The PDK used here is ASAP7 with modified .lib files: the timing, capacitance and power values were changed, while the .lef, .gds and wire RC files are unchanged. All results below are for the modified .lib, and differ from what the original PDK gives.

**src/rtl/ego1_dff_bank_sequencer_pkg.sv**
```systemverilog
// ---------------------------------------------------------------------------
// ego1_pkg
// Shared types and constants for the EGO1 flip-flop lab bank sequencer.
//   seq_state_t : sequencer state (run / clear / preset)
//   SW_*        : bit positions within the 8-bit switch bus
//   LED_*       : field positions within the 16-bit LED bus
// ---------------------------------------------------------------------------
package ego1_pkg;

    localparam int SW_W  = 8;
    localparam int LED_W = 16;
    localparam int CNT_W = 6;

    typedef enum logic [1:0] {
        S_RUN = 2'd0,
        S_CLR = 2'd1,
        S_SET = 2'd2
    } seq_state_t;

    // Switch indices
    localparam int SW_D    = 0;
    localparam int SW_AUTO = 1;
    localparam int SW_RD_N = 6;
    localparam int SW_SD_N = 7;

    // LED field positions
    localparam int LED_Q_LSB   = 0;
    localparam int LED_STEP    = 8;
    localparam int LED_AUTO    = 9;
    localparam int LED_CNT_LSB = 10;

    // Synchronizer reset image: clear/preset inputs idle high (inactive),
    // everything else low, so nothing fires as reset is released.
    localparam logic [SW_W-1:0] SW_SYNC_RST = 8'hC0;

    // Clear has priority over preset; both idle high.
    function automatic seq_state_t decode_state(input logic rd_n, input logic sd_n);
        seq_state_t st;
        if (!rd_n) begin
            st = S_CLR;
        end else if (!sd_n) begin
            st = S_SET;
        end else begin
            st = S_RUN;
        end
        return st;
    endfunction

endpackage

```
**src/rtl/ego1_dff_bank_sequencer_if.sv**
```systemverilog
// ---------------------------------------------------------------------------
// ego1_dff_bank_sequencer_if
// Board pin bundle for the bank sequencer.
//   sw_pin  [7:0]  : slide switches (D, AUTO, RD_n, SD_n)
//   btn_1          : raw S1 pushbutton, active-high, bouncing
//   led_pin [15:0] : bank Q, step indicator, AUTO echo, step count
// master = board/stimulus side, slave = sequencer side.
// ---------------------------------------------------------------------------
interface ego1_dff_bank_sequencer_if;
    import ego1_pkg::*;

    logic [SW_W-1:0]  sw_pin;
    logic             btn_1;
    logic [LED_W-1:0] led_pin;

    modport master (
        output sw_pin,
        output btn_1,
        input  led_pin
    );

    modport slave (
        input  sw_pin,
        input  btn_1,
        output led_pin
    );

endinterface

```
**src/rtl/ego1_dff_bank_sequencer_debounce.sv**
```systemverilog
// ---------------------------------------------------------------------------
// ego1_debounce
// Two-flop synchronizer plus stability-counter debouncer for one button.
//   clk     : system clock
//   rst     : asynchronous active-high reset
//   btn_i   : raw (asynchronous, bouncing) button level
//   level_o : debounced level
//   press_o : one-cycle pulse on each 0->1 change of the debounced level
// The debounced level follows the synchronized input only after the two have
// differed for DB_CYCLES consecutive cycles; any agreement restarts the count.
// ---------------------------------------------------------------------------
module ego1_debounce #(
    parameter int DB_CYCLES = 2_000_000
) (
    input  logic clk,
    input  logic rst,
    input  logic btn_i,
    output logic level_o,
    output logic press_o
);

    localparam int DB_W = (DB_CYCLES > 1) ? $clog2(DB_CYCLES) : 1;
    localparam logic [DB_W-1:0] DB_LAST = DB_W'(DB_CYCLES - 1);

    logic [1:0]      sync_q;
    logic [DB_W-1:0] cnt_q, cnt_d;
    logic            level_q, level_d;
    logic            press_q, press_d;

    always_ff @(posedge clk or posedge rst) begin
        if (rst) begin
            sync_q  <= 2'b00;
            cnt_q   <= '0;
            level_q <= 1'b0;
            press_q <= 1'b0;
        end else begin
            sync_q  <= {sync_q[0], btn_i};
            cnt_q   <= cnt_d;
            level_q <= level_d;
            press_q <= press_d;
        end
    end

    always_comb begin
        cnt_d   = '0;
        level_d = level_q;
        press_d = 1'b0;
        if (sync_q[1] != level_q) begin
            // The cycle that completes the run of DB_CYCLES differing samples
            // flips the level; press is registered alongside it.
            if (cnt_q == DB_LAST) begin
                level_d = sync_q[1];
                press_d = sync_q[1];
            end else begin
                cnt_d = cnt_q + 1'b1;
            end
        end
    end

    assign level_o = level_q;
    assign press_o = press_q;

endmodule

```
**src/rtl/ego1_dff_bank_sequencer.sv**
```systemverilog
// ---------------------------------------------------------------------------
// ego1_dff_bank_sequencer
// Sequences an 8-bit D flip-flop shift chain for the EGO1 lab board.
//   clk  : 100 MHz system clock
//   rst  : asynchronous active-high reset
//   pins : slave side of the board bundle
//          sw_pin[0] D, [1] AUTO, [6] RD_n (clear), [7] SD_n (preset)
//          btn_1 raw S1 step button
//          led_pin[7:0] bank, [8] step toggle, [9] AUTO echo, [15:10] count
// Steps come from the debounced button (AUTO=0) or a free-running prescaler
// (AUTO=1). Clear beats preset, and both discard any step in their cycle.
// ---------------------------------------------------------------------------
module ego1_dff_bank_sequencer
    import ego1_pkg::*;
#(
    parameter int DB_CYCLES = 2_000_000,
    parameter int AUTO_DIV  = 50_000_000
) (
    input  logic                      clk,
    input  logic                      rst,
    ego1_dff_bank_sequencer_if.slave  pins
);

    localparam int PRE_W = $clog2(AUTO_DIV);
    localparam logic [PRE_W-1:0] PRE_LAST = PRE_W'(AUTO_DIV - 1);

    // ---------------- switch synchronizers ----------------
    logic [SW_W-1:0] sw_s1_q, sw_s2_q;

    for (genvar gi = 0; gi < SW_W; gi++) begin : g_sw_sync
        always_ff @(posedge clk or posedge rst) begin
            if (rst) begin
                sw_s1_q[gi] <= SW_SYNC_RST[gi];
                sw_s2_q[gi] <= SW_SYNC_RST[gi];
            end else begin
                sw_s1_q[gi] <= pins.sw_pin[gi];
                sw_s2_q[gi] <= sw_s1_q[gi];
            end
        end
    end

    logic d_s, auto_s, rd_n_s, sd_n_s;
    logic sw_unused;

    assign d_s    = sw_s2_q[SW_D];
    assign auto_s = sw_s2_q[SW_AUTO];
    assign rd_n_s = sw_s2_q[SW_RD_N];
    assign sd_n_s = sw_s2_q[SW_SD_N];
    assign sw_unused = &{1'b0, sw_s2_q[5:2]};

    // ---------------- button ----------------
    logic press;
    logic btn_level_unused;

    ego1_debounce #(
        .DB_CYCLES (DB_CYCLES)
    ) u_btn_db (
        .clk     (clk),
        .rst     (rst),
        .btn_i   (pins.btn_1),
        .level_o (btn_level_unused),
        .press_o (press)
    );

    // ---------------- state ----------------
    seq_state_t            state_q, state_d;
    logic [PRE_W-1:0]      presc_q, presc_d;
    logic [7:0]            bank_q, bank_d;
    logic [CNT_W-1:0]      cnt_q, cnt_d;
    logic                  step_led_q, step_led_d;
    logic                  auto_q;

    logic                  run_auto;
    logic                  tick;
    logic                  step;
    logic [7:0]            shifted;

    // Serial chain: D enters bit 0, every other stage takes its neighbour.
    for (genvar gi = 0; gi < 8; gi++) begin : g_chain
        if (gi == 0) begin : g_head
            assign shifted[gi] = d_s;
        end else begin : g_link
            assign shifted[gi] = bank_q[gi-1];
        end
    end

    always_ff @(posedge clk or posedge rst) begin
        if (rst) begin
            state_q    <= S_RUN;
            presc_q    <= '0;
            bank_q     <= 8'h00;
            cnt_q      <= '0;
            step_led_q <= 1'b0;
            auto_q     <= 1'b0;
        end else begin
            state_q    <= state_d;
            presc_q    <= presc_d;
            bank_q     <= bank_d;
            cnt_q      <= cnt_d;
            step_led_q <= step_led_d;
            auto_q     <= auto_s;
        end
    end

    // The state is re-decoded from the synchronized switches every cycle and
    // the bank acts on that decode directly, so a switch edge reaches the LEDs
    // after the two sync flops plus one bank register.
    always_comb begin
        state_d    = state_q;
        presc_d    = '0;
        bank_d     = bank_q;
        cnt_d      = cnt_q;
        step_led_d = step_led_q;

        state_d = decode_state(rd_n_s, sd_n_s);

        // Prescaler only runs in auto mode while in S_RUN; otherwise it sits
        // at zero so a fresh run always waits a full AUTO_DIV period.
        run_auto = auto_s && (state_d == S_RUN);
        tick     = run_auto && (presc_q == PRE_LAST);
        if (run_auto && !tick) begin
            presc_d = presc_q + 1'b1;
        end

        // In auto mode the button is ignored entirely.
        step = (state_d == S_RUN) && (auto_s ? tick : press);

        unique case (state_d)
            S_CLR: begin
                bank_d = 8'h00;
                cnt_d  = '0;
            end
            S_SET: begin
                bank_d = 8'hFF;
            end
            default: begin
                if (step) begin
                    bank_d     = shifted;
                    cnt_d      = cnt_q + 1'b1;
                    step_led_d = ~step_led_q;
                end
            end
        endcase
    end

    assign pins.led_pin[LED_Q_LSB +: 8]       = bank_q;
    assign pins.led_pin[LED_STEP]             = step_led_q;
    assign pins.led_pin[LED_AUTO]             = auto_q;
    assign pins.led_pin[LED_CNT_LSB +: CNT_W] = cnt_q;

endmodule

```
**src/flat_wrapper.sv**
```systemverilog
// flat-port wrapper written by rule: the top's interface ports become plain ports
module ego1_dff_bank_sequencer_flat import ego1_pkg::*;
#(
    parameter int DB_CYCLES = 2_000_000,
    parameter int AUTO_DIV  = 50_000_000
)
  (clk, rst, pins_sw_pin, pins_btn_1, pins_led_pin);
  ego1_dff_bank_sequencer_if pins_i ();
  input  logic clk;
  input  logic rst;
  input wire logic [$bits(pins_i.sw_pin)-1:0] pins_sw_pin;
  input wire logic [$bits(pins_i.btn_1)-1:0] pins_btn_1;
  output wire logic [$bits(pins_i.led_pin)-1:0] pins_led_pin;
  assign pins_i.sw_pin = pins_sw_pin;
  assign pins_i.btn_1 = pins_btn_1;
  assign pins_led_pin = pins_i.led_pin;
  ego1_dff_bank_sequencer #(.DB_CYCLES(DB_CYCLES), .AUTO_DIV(AUTO_DIV)) u_core (.clk(clk), .rst(rst), .pins(pins_i));
endmodule
```
**config.mk**
```make
export PLATFORM = asap7
export DESIGN_NAME = ego1_dff_bank_sequencer_flat
export DESIGN_NICKNAME = d
export VERILOG_FILES = /design/src/rtl/ego1_dff_bank_sequencer_pkg.sv /design/src/rtl/ego1_dff_bank_sequencer_if.sv /design/src/rtl/ego1_dff_bank_sequencer_debounce.sv /design/src/rtl/ego1_dff_bank_sequencer.sv /design/src/flat_wrapper.sv
export SDC_FILE = /design/constraint.sdc
export NUM_CORES = 1
export LEC_CHECK = 0
export ABC_AREA = 1
export BC_NLDM_LIB_FILES = /design/modified/asap7sc7p5t_AO_RVT_FF_nldm_211120.lib /design/modified/asap7sc7p5t_INVBUF_RVT_FF_nldm_220122.lib /design/modified/asap7sc7p5t_OA_RVT_FF_nldm_211120.lib /design/modified/asap7sc7p5t_SIMPLE_RVT_FF_nldm_211120.lib /design/modified/asap7sc7p5t_SEQ_RVT_FF_nldm_220123.lib
export BUFFER_PORTS_ARGS = -buffer_cell BUFx3_ASAP7_75t_R
export CORE_UTILIZATION = 50
export CORNER = BC
export CTS_CLUSTER_SIZE = 40
export DETAILED_ROUTE_END_ITERATION = 7
export PLACE_DENSITY = 0.68
export SYNTH_ARGS = -nofsm -noshare
export SYNTH_HDL_FRONTEND = slang
export SYNTH_SLANG_ARGS = --single-unit
```
**constraint.sdc**
```tcl
# times in ps, capacitances in fF
create_clock -name clk -period 470 [get_ports clk]
set_clock_uncertainty 5 [all_clocks]
set_input_delay 47 -clock clk [delete_from_list [all_inputs] [get_ports clk]]
set_output_delay 47 -clock clk [all_outputs]
set_load 5 [all_outputs]
```
**asap7_excerpts/config.mk**
```make
# Excerpt of asap7/config.mk
# The design's config.mk overrides what is set with ?=.
export DONT_USE_CELLS          = *x1p*_ASAP7* *xp*_ASAP7*
export DONT_USE_CELLS          += SDF* ICG*
export IO_PLACER_H             ?= M4
export IO_PLACER_V             ?= M5
export PLACE_DENSITY ?= 0.60
export MIN_ROUTING_LAYER       ?= M2
export MIN_CLK_ROUTING_LAYER   ?= M4
export MAX_ROUTING_LAYER       ?= M7
```
**asap7_excerpts/tech.lef**
```lef
# Excerpt of asap7/lef/asap7_tech_1x_201209.lef
LAYER M2
  TYPE ROUTING ;
  DIRECTION HORIZONTAL ;
  WIDTH 0.018 ;
  PITCH 0.045 0.036 ;
END M2
LAYER M3
  TYPE ROUTING ;
  DIRECTION VERTICAL ;
  PITCH 0.036 ;
  WIDTH 0.018 ;
END M3
LAYER M4
  TYPE ROUTING ;
  DIRECTION HORIZONTAL ;
  PITCH 0.048 ;
  WIDTH 0.024 ;
END M4
LAYER M5
  TYPE ROUTING ;
  DIRECTION VERTICAL ;
  PITCH 0.048 ;
  WIDTH 0.024 ;
END M5
LAYER M6
  TYPE ROUTING ;
  DIRECTION HORIZONTAL ;
  PITCH 0.064 ;
  WIDTH 0.032 ;
END M6
LAYER M7
  TYPE ROUTING ;
  DIRECTION VERTICAL ;
  PITCH 0.064 ;
  WIDTH 0.032 ;
  TYPE ROUTING ;
  DIRECTION VERTICAL ;
END M7
# Excerpt of asap7/lef/asap7sc7p5t_28_R_1x_220121a.lef
SITE asap7sc7p5t
  CLASS CORE ;
  SIZE 0.054 BY 0.270 ;
END asap7sc7p5t
```
**asap7_excerpts/setRC.tcl**
```tcl
# Excerpt of asap7/setRC.tcl
# Resistance in kohm and capacitance in fF, per um of wire. Final timing uses extracted values instead.
set_layer_rc -layer M2 -resistance 4.62311E-02 -capacitance 1.84542E-01
set_layer_rc -layer M3 -resistance 3.63251E-02 -capacitance 1.53955E-01
set_layer_rc -layer M4 -resistance 2.03083E-02 -capacitance 1.89434E-01
set_layer_rc -layer M5 -resistance 1.93005E-02 -capacitance 1.71593E-01
set_layer_rc -layer M6 -resistance 1.18619E-02 -capacitance 1.76146E-01
set_layer_rc -layer M7 -resistance 1.25311E-02 -capacitance 1.47030E-01
set_wire_rc -signal -resistance 3.23151E-02 -capacitance 1.73323E-01
set_wire_rc -clock -resistance 5.13971E-02 -capacitance 1.44549E-01
```
**asap7_excerpts/modified/cells.lib**
```liberty
/* Modified .lib (not the original ASAP7 values) */
/* An excerpt, not the whole library; the values are the modified ones that the flow read. Cells:
   for some kinds of gate, the type with the most total area after synthesis. Some cells of the
   worst setup path after layout are included. Some of that path's arcs have their delay table, with
   only the index points near the path's slews and loads. The other tables are samples, cut to their
   first index points. All files have the units and conditions of the first. Everything else is left
   out. */
/* /design/modified/asap7sc7p5t_AO_RVT_FF_nldm_211120.lib (modified) */
library (asap7sc7p5t_AO_RVT_FF_nldm_211120) {
  delay_model : table_lookup;
  capacitive_load_unit (1,ff);
  leakage_power_unit : "1pW";
  time_unit : "1ps";
  voltage_unit : "1V";
  input_threshold_pct_fall : 50;
  input_threshold_pct_rise : 50;
  nom_voltage : 0.77;
  output_threshold_pct_fall : 50;
  output_threshold_pct_rise : 50;
  slew_lower_threshold_pct_fall : 10;
  slew_lower_threshold_pct_rise : 10;
  slew_upper_threshold_pct_fall : 90;
  slew_upper_threshold_pct_rise : 90;
  lu_table_template (delay_template_7x7_x1) {
    variable_1 : input_net_transition;
    variable_2 : total_output_net_capacitance;
  }
  cell (AO21x1_ASAP7_75t_R) {
    area : 0.08748;
    leakage_power () {
      value : 64.7919;
    }
    pin (Y) {
      direction : output;
      function : "(A1 * A2) + (B)";
      timing () {
        related_pin : "A1";
        timing_sense : positive_unate;
        timing_type : combinational;
        cell_rise (delay_template_7x7_x1) {
          index_1 ("5, 10");
          index_2 ("0.72, 1.44");
          values ( \
            "18.5813, 22.0092", \
            "19.9044, 23.3378" \
          );
        }
      }
    }
    pin (A1) {
      direction : input;
      capacitance : 0.632408;
    }
    pin (A2) {
      direction : input;
      capacitance : 0.646856;
    }
    pin (B) {
      direction : input;
      capacitance : 0.647152;
    }
  }
}
/* /design/modified/asap7sc7p5t_INVBUF_RVT_FF_nldm_220122.lib (modified) */
library (asap7sc7p5t_INVBUF_RVT_FF_nldm_211120) {
  lu_table_template (delay_template_7x7_x1) {
    variable_1 : input_net_transition;
    variable_2 : total_output_net_capacitance;
  }
  cell (BUFx12f_ASAP7_75t_R) {
    area : 0.26244;
    leakage_power () {
      value : 469.674;
    }
    pin (Y) {
      direction : output;
      function : "A";
    }
    pin (A) {
      direction : input;
      capacitance : 2.34158;
    }
  }
  cell (BUFx3_ASAP7_75t_R) {
    area : 0.08748;
    pin (Y) {
      direction : output;
      function : "A";
      timing () {
        related_pin : "A";
        timing_sense : positive_unate;
        timing_type : combinational;
        cell_rise (delay_template_7x7_x1) {
          index_1 ("160, 320");
          index_2 ("2.88, 5.76");
          values ( \
            "51.2025, 56.4408", \
            "62.0726, 67.9348" \
          );
        }
      }
    }
    pin (A) {
      direction : input;
      capacitance : 0.624162;
    }
  }
  cell (INVx1_ASAP7_75t_R) {
    area : 0.04374;
    leakage_power () {
      value : 34.8993;
    }
    pin (Y) {
      direction : output;
      function : "!A";
      timing () {
        related_pin : "A";
        timing_sense : negative_unate;
        timing_type : combinational;
        cell_rise (delay_template_7x7_x1) {
          index_1 ("5, 10, 20");
          index_2 ("0.72, 1.44, 2.88");
          values ( \
            "6.58952, 9.09509, 14.0014", \
            "8.46473, 11.2287, 16.1129", \
            "11.1185, 14.7899, 20.5751" \
          );
        }
      }
    }
    pin (A) {
      direction : input;
      capacitance : 0.813622;
    }
  }
}
/* /design/modified/asap7sc7p5t_OA_RVT_FF_nldm_211120.lib (modified) */
library (asap7sc7p5t_OA_RVT_FF_nldm_211120) {
  lu_table_template (delay_template_7x7_x1) {
    variable_1 : input_net_transition;
    variable_2 : total_output_net_capacitance;
  }
  cell (OAI21x1_ASAP7_75t_R) {
    area : 0.11664;
    leakage_power () {
      value : 86.0801;
    }
    pin (Y) {
      direction : output;
      function : "(!A1 * !A2) + (!B)";
      timing () {
        related_pin : "A1";
        timing_sense : negative_unate;
        timing_type : combinational;
        cell_rise (delay_template_7x7_x1) {
          index_1 ("10, 20, 40");
          index_2 ("11.52, 23.04, 46.08");
          values ( \
            "54.78, 98.2341, 185.08", \
            "59.4275, 102.703, 189.62", \
            "69.2042, 112.263, 199.265" \
          );
        }
      }
    }
    pin (A1) {
      direction : input;
      capacitance : 1.12768;
    }
    pin (A2) {
      direction : input;
      capacitance : 0.981817;
    }
    pin (B) {
      direction : input;
      capacitance : 1.25479;
    }
  }
}
/* /design/modified/asap7sc7p5t_SIMPLE_RVT_FF_nldm_211120.lib (modified) */
library (asap7sc7p5t_SIMPLE_RVT_FF_nldm_250407) {
  lu_table_template (delay_template_7x7) {
    variable_1 : input_net_transition;
    variable_2 : total_output_net_capacitance;
  }
  power_lut_template (power_template_7x7) {
    variable_1 : input_transition_time;
    variable_2 : total_output_net_capacitance;
  }
  cell (AND3x1_ASAP7_75t_R) {
    area : 0.08748;
    cell_leakage_power : 43.848;
    leakage_power () {
      value : 43.848;
    }
    pin (Y) {
      direction : output;
      function : "(A * B * C)";
      timing () {
        related_pin : "A";
        timing_sense : positive_unate;
        timing_type : combinational;
        cell_rise (delay_template_7x7) {
          index_1 ("5, 10, 20");
          index_2 ("0.72, 1.44");
          values ( \
            "23.5706, 27.4014", \
            "25.4497, 29.2592", \
            "29.1745, 33.004" \
          );
        }
      }
    }
    pin (A) {
      direction : input;
      capacitance : 0.620656;
    }
    pin (B) {
      direction : input;
      capacitance : 0.581825;
    }
    pin (C) {
      direction : input;
      capacitance : 0.613146;
    }
  }
  cell (NAND2x1_ASAP7_75t_R) {
    area : 0.08748;
    cell_leakage_power : 83.9762;
    leakage_power () {
      value : 83.9762;
    }
    pin (Y) {
      direction : output;
      function : "(!A) + (!B)";
      internal_power () {
        related_pin : "B";
        rise_power (power_template_7x7) {
          index_1 ("5, 10");
          index_2 ("0.72, 1.44, 2.88");
          values ( \
            "0.505034, 0.552166, 0.59529", \
            "0.460621, 0.501513, 0.549075" \
          );
        }
      }
    }
    pin (A) {
      direction : input;
      capacitance : 0.884764;
    }
    pin (B) {
      direction : input;
      capacitance : 0.886051;
    }
  }
  cell (NAND2x2_ASAP7_75t_R) {
    area : 0.1458;
    pin (Y) {
      direction : output;
      function : "(!A) + (!B)";
      timing () {
        related_pin : "B";
        timing_sense : negative_unate;
        timing_type : combinational;
        cell_fall (delay_template_7x7) {
          index_1 ("40, 80");
          index_2 ("1.44, 2.88, 5.76");
          values ( \
            "13.7478, 18.6457, 26.3702", \
            "15.9718, 22.332, 32.6979" \
          );
        }
      }
    }
    pin (A) {
      direction : input;
      capacitance : 1.72125;
    }
    pin (B) {
      direction : input;
      capacitance : 1.82184;
    }
  }
  cell (NOR2x1_ASAP7_75t_R) {
    area : 0.08748;
    cell_leakage_power : 28.8999;
    leakage_power () {
      value : 28.8999;
    }
    pin (Y) {
      direction : output;
      function : "(!A * !B)";
      timing () {
        related_pin : "A";
        timing_sense : negative_unate;
        timing_type : combinational;
        cell_rise (delay_template_7x7) {
          index_1 ("20, 40");
          index_2 ("0.72, 1.44");
          values ( \
            "12.0106, 14.9263", \
            "14.6577, 18.2452" \
          );
        }
      }
      internal_power () {
        related_pin : "B";
        rise_power (power_template_7x7) {
          index_1 ("5, 10, 20");
          index_2 ("0.72, 1.44, 2.88");
          values ( \
            "0.606088, 0.620095, 0.63136", \
            "0.590515, 0.602131, 0.617439", \
            "0.587763, 0.593657, 0.603419" \
          );
        }
      }
    }
    pin (A) {
      direction : input;
      capacitance : 1.04586;
    }
    pin (B) {
      direction : input;
      capacitance : 1.06002;
    }
  }
  cell (NOR3x1_ASAP7_75t_R) {
    area : 0.16038;
    pin (Y) {
      direction : output;
      function : "(!A * !B * !C)";
      timing () {
        related_pin : "A";
        timing_sense : negative_unate;
        timing_type : combinational;
        cell_fall (delay_template_7x7) {
          index_1 ("10, 20, 40, 80");
          index_2 ("0.72, 1.44, 2.88");
          values ( \
            "10.0196, 12.3751, 16.8326", \
            "12.3601, 15.4939, 20.5994", \
            "15.5786, 19.6173, 26.2427", \
            "20.0289, 25.2403, 33.7844" \
          );
        }
      }
    }
    pin (A) {
      direction : input;
      capacitance : 1.37782;
    }
    pin (B) {
      direction : input;
      capacitance : 1.34063;
    }
    pin (C) {
      direction : input;
      capacitance : 1.30291;
    }
  }
  cell (OR4x1_ASAP7_75t_R) {
    area : 0.10206;
    cell_leakage_power : 67.6072;
    leakage_power () {
      value : 67.6072;
    }
    pin (Y) {
      direction : output;
      function : "(A) + (B) + (C) + (D)";
      timing () {
        related_pin : "A";
        timing_sense : positive_unate;
        timing_type : combinational;
        cell_rise (delay_template_7x7) {
          index_1 ("5, 10, 20");
          index_2 ("0.72, 1.44, 2.88");
          values ( \
            "20.2389, 24.4177, 32.2547", \
            "23.1307, 27.3145, 35.1744", \
            "27.1169, 31.3841, 39.311" \
          );
        }
      }
    }
    pin (A) {
      direction : input;
      capacitance : 0.722623;
    }
    pin (B) {
      direction : input;
      capacitance : 0.67501;
    }
    pin (C) {
      direction : input;
      capacitance : 0.673567;
    }
    pin (D) {
      direction : input;
      capacitance : 0.693487;
    }
  }
  cell (TIEHIx1_ASAP7_75t_R) {
    area : 0.04374;
    cell_leakage_power : 0.622689;
    leakage_power () {
      value : 0.622689;
    }
    pin (H) {
      direction : output;
      function : "1";
    }
  }
  cell (XOR2x2_ASAP7_75t_R) {
    area : 0.16038;
    cell_leakage_power : 123.022;
    leakage_power () {
      value : 123.022;
    }
    pin (Y) {
      direction : output;
      function : "(A * !B) + (!A * B)";
      timing () {
        related_pin : "A";
        timing_sense : non_unate;
        timing_type : combinational;
        cell_rise (delay_template_7x7) {
          index_1 ("5, 10");
          index_2 ("1.44, 2.88");
          values ( \
            "31.6857, 35.2319", \
            "33.6984, 37.2503" \
          );
        }
      }
    }
    pin (A) {
      direction : input;
      capacitance : 1.11533;
    }
    pin (B) {
      direction : input;
      capacitance : 1.21155;
    }
  }
}
/* /design/modified/asap7sc7p5t_SEQ_RVT_FF_nldm_220123.lib (modified) */
library (asap7sc7p5t_SEQ_RVT_FF_nldm_220123) {
  lu_table_template (delay_template_7x7) {
    variable_1 : input_net_transition;
    variable_2 : total_output_net_capacitance;
  }
  power_lut_template (passive_power_template_7x1) {
    variable_1 : input_transition_time;
  }
  cell (DFFASRHQNx1_ASAP7_75t_R) {
    area : 0.37908;
    leakage_power () {
      value : 160.164;
    }
    pin (QN) {
      direction : output;
      function : "IQN";
      timing () {
        related_pin : "CLK";
        timing_sense : non_unate;
        timing_type : rising_edge;
        cell_fall (delay_template_7x7) {
          index_1 ("20, 40, 80");
          index_2 ("2.88, 5.76, 11.52");
          values ( \
            "59.7859, 71.0541, 89.2271", \
            "64.6269, 75.9042, 94.0884", \
            "71.0757, 82.3479, 100.551" \
          );
        }
      }
    }
    pin (CLK) {
      direction : input;
      capacitance : 0.523278;
      internal_power () {
        when : "(!D * !RESETN * !SETN * !QN)";
        rise_power (passive_power_template_7x1) {
          index_1 ("5, 10");
          values ( \
            "0.39471, 0.388999" \
          );
        }
      }
    }
    pin (D) {
      direction : input;
      capacitance : 0.648366;
    }
    pin (RESETN) {
      direction : input;
      capacitance : 0.835025;
    }
    pin (SETN) {
      direction : input;
      capacitance : 1.21104;
    }
    ff (IQN,IQNN) {
      clear : "!SETN";
      clocked_on : "CLK";
      next_state : "!D";
      preset : "!RESETN";
    }
  }
}
```
(results with the modified .lib)
### Word level (Yosys, flattened, before mapping)

Index checks and enable logic that the tools add are counted.

* register bits after elaboration: 75
* input port bits: 11
* output and inout bits: 16
* logic and storage cells: 52

* $add $sub $neg: 3
* eq/ne operators: 5
* muxes and demuxes: 12
* bitwise logic cells: 3
* reductions and logical operators: 12

Operators by type and width (number)
* two-way mux 21 bit: 2
* adder 26 x 1 -> 26 bit (second input constant): 1
* == test 26 bit (second input constant): 1
* two-way mux 26 bit: 1
* adder 21 x 1 -> 21 bit (second input constant): 1
* == test 21 bit (second input constant): 1
* one-hot mux 8 bit (2 select lines): 1
* one-hot mux 6 bit (2 select lines): 1
* two-way mux 8 bit: 1
* adder 6 x 1 -> 6 bit (second input constant): 1
* two-way mux 6 bit: 1
* AND reduction 2 bit: 3
* logical AND 1 bit: 4
* two-way mux 2 bit: 2
* two-way mux 1 bit: 3
* NOT 1 bit: 3
* nonzero test 3 bit: 1
* == test 2 x 1 -> 1 bit (second input constant): 1
* == test 2 bit (second input constant): 1
* zero test 2 bit: 1
* nonzero test 2 bit: 1
* OR reduction 2 bit: 1
* zero test 1 bit: 1
* inequality test 1 bit: 1

### Logic depth before layout (Yosys ltp)

* word-level depth: 9
* depth in mapped cells: 9

### Hierarchy

From an unflattened synthesis, not the netlist that was laid out.

* cell total of the unflattened synthesis: 483
* area total of the unflattened synthesis: 66.397 sq um

By module, submodules not included
* ego1_dff_bank_sequencer: instances 1, cells each 306, area an instance 43.040 sq um, sequential area each 18.954 sq um
* ego1_debounce: instances 1, cells each 177, area an instance 23.357 sq um, sequential area each 9.477 sq um

### Worst setup path after synthesis

OpenSTA, ideal clock, no wires.

* path type: register to register
* start: reg u_core.sw_s2_q[7], in the netlist u_core.sd_n_s
* end: reg u_core.presc_q[22]
* data arrival time: 274.3 ps
* required time: 446.8 ps
* slack: 172.5 ps
* stages on the path, launching flop included: 10
* buffers on the path: 2
* clock period less this slack: 297.5 ps
* cell sequence: DFFASRHQNx1 -> BUFx12f -> NOR2x2 -> NAND2x2 -> NOR2x2 -> NAND2x1 -> NOR2x1 -> AO21x2 -> BUFx12f -> NOR3x2

* longest elaborated chain between the ends: 8

RTL lines
* start: declaration: RTL line ego1_dff_bank_sequencer.sv:28 `logic [SW_W-1:0] sw_s1_q, sw_s2_q;`
* start signal: indexed assignment: RTL line ego1_dff_bank_sequencer.sv:34 `sw_s2_q[gi] <= SW_SYNC_RST[gi];`
* start signal: indexed assignment: RTL line ego1_dff_bank_sequencer.sv:37 `sw_s2_q[gi] <= sw_s1_q[gi];`
* two-way mux 2 bit *: RTL line ego1_dff_bank_sequencer_pkg.sv:41 `end else if (!sd_n) begin`
* two-way mux 2 bit *: RTL line ego1_dff_bank_sequencer_pkg.sv:39 `if (!rd_n) begin`
* zero test 2 bit *: RTL line ego1_dff_bank_sequencer.sv:119 `run_auto = auto_s && (state_d == S_RUN);`
* logical AND 1 bit *: RTL line ego1_dff_bank_sequencer.sv:119
* logical AND 1 bit: RTL line ego1_dff_bank_sequencer.sv:120 `tick = run_auto && (presc_q == PRE_LAST);`
* zero test 1 bit: RTL line ego1_dff_bank_sequencer.sv:121 `if (run_auto && !tick) begin`
* logical AND 1 bit *: RTL line ego1_dff_bank_sequencer.sv:121
* two-way mux 26 bit *: RTL line ego1_dff_bank_sequencer.sv:121
* net u_core.presc_d[22]: RTL line ego1_dff_bank_sequencer.sv:67 `logic [PRE_W-1:0] presc_q, presc_d;`
* end signal: assignment: RTL line ego1_dff_bank_sequencer.sv:97 `presc_q <= presc_d;`
* end: declaration: RTL line ego1_dff_bank_sequencer.sv:67

The timed path passes the listed nets; every way through them passes the cells marked *.
A chain may end at the register's enable or synchronous reset.

### Worst setup path in the final report

* start: reg u_core.sw_s2_q[6], in the netlist u_core.rd_n_s
* end: reg u_core.bank_q[7]

* longest elaborated chain between the ends: 7
* elaborated cells on any way between the ends: 10
* those cells by class: 2 x eq/ne; 3 x mux; 5 x reduce/logical

RTL lines
* two-way mux 2 bit *: RTL line ego1_dff_bank_sequencer_pkg.sv:39
* zero test 2 bit: RTL line ego1_dff_bank_sequencer.sv:119, ego1_dff_bank_sequencer.sv:126
* logical AND 1 bit: RTL line ego1_dff_bank_sequencer.sv:119
* logical AND 1 bit: RTL line ego1_dff_bank_sequencer.sv:120
* two-way mux 1 bit: RTL line ego1_dff_bank_sequencer.sv:126 `step = (state_d == S_RUN) && (auto_s ? tick : press);`
* logical AND 1 bit: RTL line ego1_dff_bank_sequencer.sv:126
* nonzero test 3 bit (no source line)
* end signal: assignment: RTL line ego1_dff_bank_sequencer.sv:98 `bank_q <= bank_d;`
* end: declaration: RTL line ego1_dff_bank_sequencer.sv:68 `logic [7:0] bank_q, bank_d;`

Every way passes the cells marked *; elsewhere a longest branch is shown, timed or not.

### The excerpt's cells in the synthesized netlist

Cells by type
* DFFASRHQNx1: number 75, total area 28.431 sq um
* NOR2x1: number 72, total area 6.299 sq um
* NAND2x1: number 56, total area 4.899 sq um
* AND3x1: number 37, total area 3.237 sq um
* INVx1: number 73, total area 3.193 sq um
* NOR3x1: number 13, total area 2.085 sq um
* XOR2x2: number 11, total area 1.764 sq um
* OAI21x1: number 11, total area 1.283 sq um
* AO21x1: number 14, total area 1.225 sq um
* BUFx12f: number 2, total area 0.525 sq um
* NAND2x2: number 3, total area 0.437 sq um
* OR4x1: number 1, total area 0.102 sq um
* BUFx3: number 1, total area 0.087 sq um
* TIEHIx1: number 1, total area 0.044 sq um
* other types (14): number 68, total area 8.792 sq um
* total: number 438, total area 62.402 sq um

### Worst setup path after layout, arc by arc

With extracted wires. A load is pins plus wire; the timer also models wire resistance, so a delay can differ from the table's value at that load.

* path type: register to register
* launch clock arrival: 79.0 ps

Arc by arc
* DFFASRHQNx1: pins CLK->QN, transitions rise->fall, input wire delay 0.0 ps, slew at the input 30.8 ps, fanout 10, load 9.54 fF, arc delay 85.2 ps, output arrival 164.2 ps
* NOR2x2: pins B->Y, transitions fall->rise, input wire delay 0.6 ps, slew at the input 71.8 ps, fanout 8, load 10.53 fF, arc delay 43.4 ps, output arrival 208.2 ps
* NAND2x2: pins B->Y, transitions rise->fall, input wire delay 0.3 ps, slew at the input 63.4 ps, fanout 3, load 3.94 fF, arc delay 24.1 ps, output arrival 232.6 ps
* NOR2x2: pins A->Y, transitions fall->rise, input wire delay 0.3 ps, slew at the input 34.5 ps, fanout 2, load 2.40 fF, arc delay 15.9 ps, output arrival 248.8 ps
* NAND3x1: pins B->Y, transitions rise->fall, input wire delay 0.3 ps, slew at the input 22.0 ps, fanout 2, load 1.87 fF, arc delay 17.5 ps, output arrival 266.6 ps
* OAI21x1: pins A1->Y, transitions fall->rise, input wire delay 0.1 ps, slew at the input 26.6 ps, fanout 20, load 21.55 fF, arc delay 97.6 ps, output arrival 364.3 ps
* BUFx3: pins A->Y, transitions rise->rise, input wire delay 5.1 ps, slew at the input 202.3 ps, fanout 3, load 4.44 fF, arc delay 56.9 ps, output arrival 426.3 ps
* NOR3x1: pins A->Y, transitions rise->fall, input wire delay 0.2 ps, slew at the input 26.6 ps, fanout 1, load 1.15 fF, arc delay 15.4 ps, output arrival 441.9 ps
* NOR2x1: pins A->Y, transitions fall->rise, input wire delay 0.1 ps, slew at the input 37.8 ps, fanout 1, load 0.85 fF, arc delay 15.0 ps, output arrival 457.0 ps

* data arrival time: 457.1 ps
* required time: 528.6 ps
* slack: 71.5 ps

(results with the modified .lib)
==> impl_metrics.ini <==
[detailed_routing]
routedWlPerCell_um = 1.43
ant_nets = 0
routed_wl_um = 916
dr_total_vias = 3722
first_iter_violations = 31
vias_per_cell = 5.82
drt_first_pass_iters = 2
drc = 0

[worst_setup_path]
crit_buf_inv = 1
cp.required_ps = 529
crit_type = flip-flop to flip-flop
crit_family = simple AND/OR/NAND/NOR gates
slowest_stage = OAI21x1
path_common_cell = NOR2x2
setup.worst_path.end_class = flip-flop
crit_path_max_fanout = 20
worstPathCellList = NOR2x2, NAND2x2, NOR2x2, NAND3x1, OAI21x1, BUFx3, NOR3x1, NOR2x1
cpPeakStageDelay_ps = 98
crit_arrival_ps = 457
cp-start-kind = flip-flop

[cts]
clk-insertion-delay-late_ps = 80
post_cts_resized = 0
cts_root_buf = BUFx4
cts_tree = built
clockBufferDepth = 2
cts_made_buffers = 9
clock-sinks = 75
clk_pin_slew_worst_paths_ps = 31
cts-htree-levels = 3

[global_route]
grt_pass1_vias = 3733
grt_max_degree = 40
grt_use_total_pct = 7.05
grt_pass1_wl_mm = 1.60
grt-ovfl-total = 0

[timing]
tightest_slew_ps = 203
hold_slack_ps = 20.9
fmax_mhz = 2510
slew_headroom_pct = 36.7
rsz0062_at_grt = false
maxSlewViolCount = 0
hold_violations = 0
min_period_ps = 399
finalCritPeriodShare_pct = 84.8
setup_violations = 0
fin_tns_setup_ps = 0

[pwr]
p_comb_share_pct = 9.7
internal_power_uw = 334
powerDensity_mw_per_mm2 = 6350
clkPwrFrac_pct = 51.1
seqPwrFrac_pct = 39.2
leakage_nw = 26.7
switchingPower_uw = 123
swShare_pct = 26.9
peakVddDrop_mv = 6.32

[worst_hold_path]
hp-class = primary input to flip-flop

[floorplanning]
die_h_um = 13.2
coreArea_um2 = 123
die_area_um2 = 173
initial_utilization_pct = 50.7
die_x_um = 13.2
std_cell_rows = 41
ios = 27

[synth]
dominantRegCellSynth = DFFASRHQNx1
synth_area_um2 = 62.4
ys_types = 28
yosysSeqAreaShare_pct = 45.6
synth_cells = 438
avgSynthCellArea_um2 = 0.142
ys_seq_elements = 75
async_flop_share_pct = 100
ys_warn_count = 1

[final_layout]
drive_gt1_share_pct = 19.9
syn_to_final_growth_pct = 15.5
nets = 563
stdcell_count = 639
postLayoutCellArea_um2 = 72.1
antenna_cells = 0
fill_cells = 654

[placed_design]
dpl_cell_area_um2 = 68.8
finalWeightedCongestion = 0.522
dp_hpwl_um = 670
dp.cells = 607
io_buffers = 22

[outcome]
status = finished clean

[flow_run]
cap_violations = 0
worst reg2reg max path, stage by stage, from the launching register on:
cell and delay, ps:
DFFASRHQNx1 85, NOR2x2 44, NAND2x2 24, NOR2x2 16, NAND3x1 18, OAI21x1 98
BUFx3 62, NOR3x1 16, NOR2x1 15
metal layers:
layer | vias to the layer above | global-route usage [%] | routed length [um]
M7 | - | 0 | 0
M6 | 0 | 0 | 0
M1 | 1491 | - | -
M3 | 123 | 14.4 | 468
M4 | 22 | 1.70 | 44
M5 | 0 | 2.99 | 30
M2 | 2086 | 15.6 | 372
timing repair:
| item | 4_1_cts | 5_1_grt |
|---|---|---|
| setup buffers | 0 | 0 |
| hold buffers | 16 | 0 |
| hold endpoints to repair | 6 | 0 |
power groups by stage:
stage / combinational, mW / sequential [mW] / clock (mW)
final: 0.0443 / 0.179 / 0.234
after global routing: 0.0470 / 0.179 / 0.246
after CTS: 0.0445 / 0.179 / 0.238
after detailed placement: 0.0410 / 0.185 / 0
after global placement: 0.0407 / 0.185 / 0
after floorplan: 0.0353 / 0.184 / 0
cells in the final DEF (no fill, tap or decap), types with 2 or more instances in the layout:
master       synthesis  final
BUFx4                0      9
NOR2x2               9      9
NAND2x1             56     56
XNOR2x2              3      3
NAND2x2              3      3
TIEHIx1              1     75
BUFx24               0      2
INVx1               73     72
AND2x2              14     14
OA21x2               6      6
NOR2x1              72     72
BUFx3                1     25
XOR2x2              11     11
NOR3x2               4      4
OAI21x1             11     11
BUFx2                6     16
INVx2                1      5
NAND3x1             13     13
AOI21x1              5      5
AND4x1               2      2
NOR3x1              13     13
AO21x1              14     14
AND3x1              37     37
DFFASRHQNx1         75     75
logic make-up (layout without fill, tap and decap cells):
family / count (synthesis) / in the layout / synth area share, %
compound gates: 38 / 38 / 6.29
xor+xnor: 14 / 14 / 3.60
flops: 75 / 75 / 45.6
buf+inv: 86 / 131 / 7.55
simple gates: 224 / 224 / 36.9
other cells: 1 / 75 / 0.0701
sequential cells by signal, summed over array words and instances, names as in the netlist:
signal                   count
u_core.u_btn_db.press_o      1
u_core.sw_s1_q               4
u_core.cnt_q                 6
u_core.step_led_q            1
u_core.bank_q                8
u_core.sd_n_s                1
u_core.d_s                   1
u_core.auto_s                1
u_core.u_btn_db.sync_q       2
u_core.auto_q                1
u_core.rd_n_s                1
u_core.u_btn_db.cnt_q       21
u_core.u_btn_db.level_o      1
u_core.presc_q              26
layout make-up:
class,instances,area [um^2],share of cell area [%]
Timing Repair Buffer,41,3.35,4.65
Tap cell,82,2.39,3.32
Clock buffer,11,1.79,2.49
Clock inverter,5,0.335,0.465
Inverter,74,3.27,4.53
Multi-Input combinational cell,276,29.2,40.5
Tie cell,75,3.28,4.55
Sequential cell,75,28.4,39.4
through the flow:
stage / power, mW / util (%) / setup WS [ps]
6_report: 0.457 / 58.5 / 71.5
5_1_grt: 0.473 / 58.5 / 57.1
4_1_cts: 0.462 / 58.5 / 69.7
3_5_place_dp: 0.226 / 55.8 / 76.6
3_3_place_gp: 0.225 / 55.8 / 83.5
2_1_floorplan: 0.220 / - / 143
synthesized netlist by cell type, types with 9 or more instances:
cell	n	share of area [%]
DFFASRHQNx1	75	46
INVx1	73	5.1
NOR2x1	72	10
NAND2x1	56	7.9
AND3x1	37	5.2
AND2x2	14	2.0
AO21x1	14	2.0
NAND3x1	13	3.3
NOR3x1	13	3.3
OAI21x1	11	2.1
XOR2x2	11	2.8
NOR2x2	9	2.1
final timing paths:
kind | from | endpoint | slack [ps] | cells past startpoint
worst min register to register | u_core.sw_s1_q[7]$_DFF_PP1_ | u_core.sd_n_s$_DFF_PP1_ | 29 | 1
worst max register to register | u_core.rd_n_s$_DFF_PP1_ | u_core.bank_q[7]$_DFFE_PP0P_ | 71 | 8
min in group asynchronous | rst | u_core.cnt_q[3]$_DFFE_PP0P_ | 22 | 3
worst max-delay path | u_core.rd_n_s$_DFF_PP1_ | u_core.bank_q[7]$_DFFE_PP0P_ | 71 | 8
max in group asynchronous | rst | u_core.u_btn_db.cnt_q[16]$_DFF_PP0_ | 295 | 4
worst min-delay path | pins_sw_pin[1] | u_core.sw_s1_q[1]$_DFF_PP0_ | 21 | 4
Power figures use the tool's default switching activity.
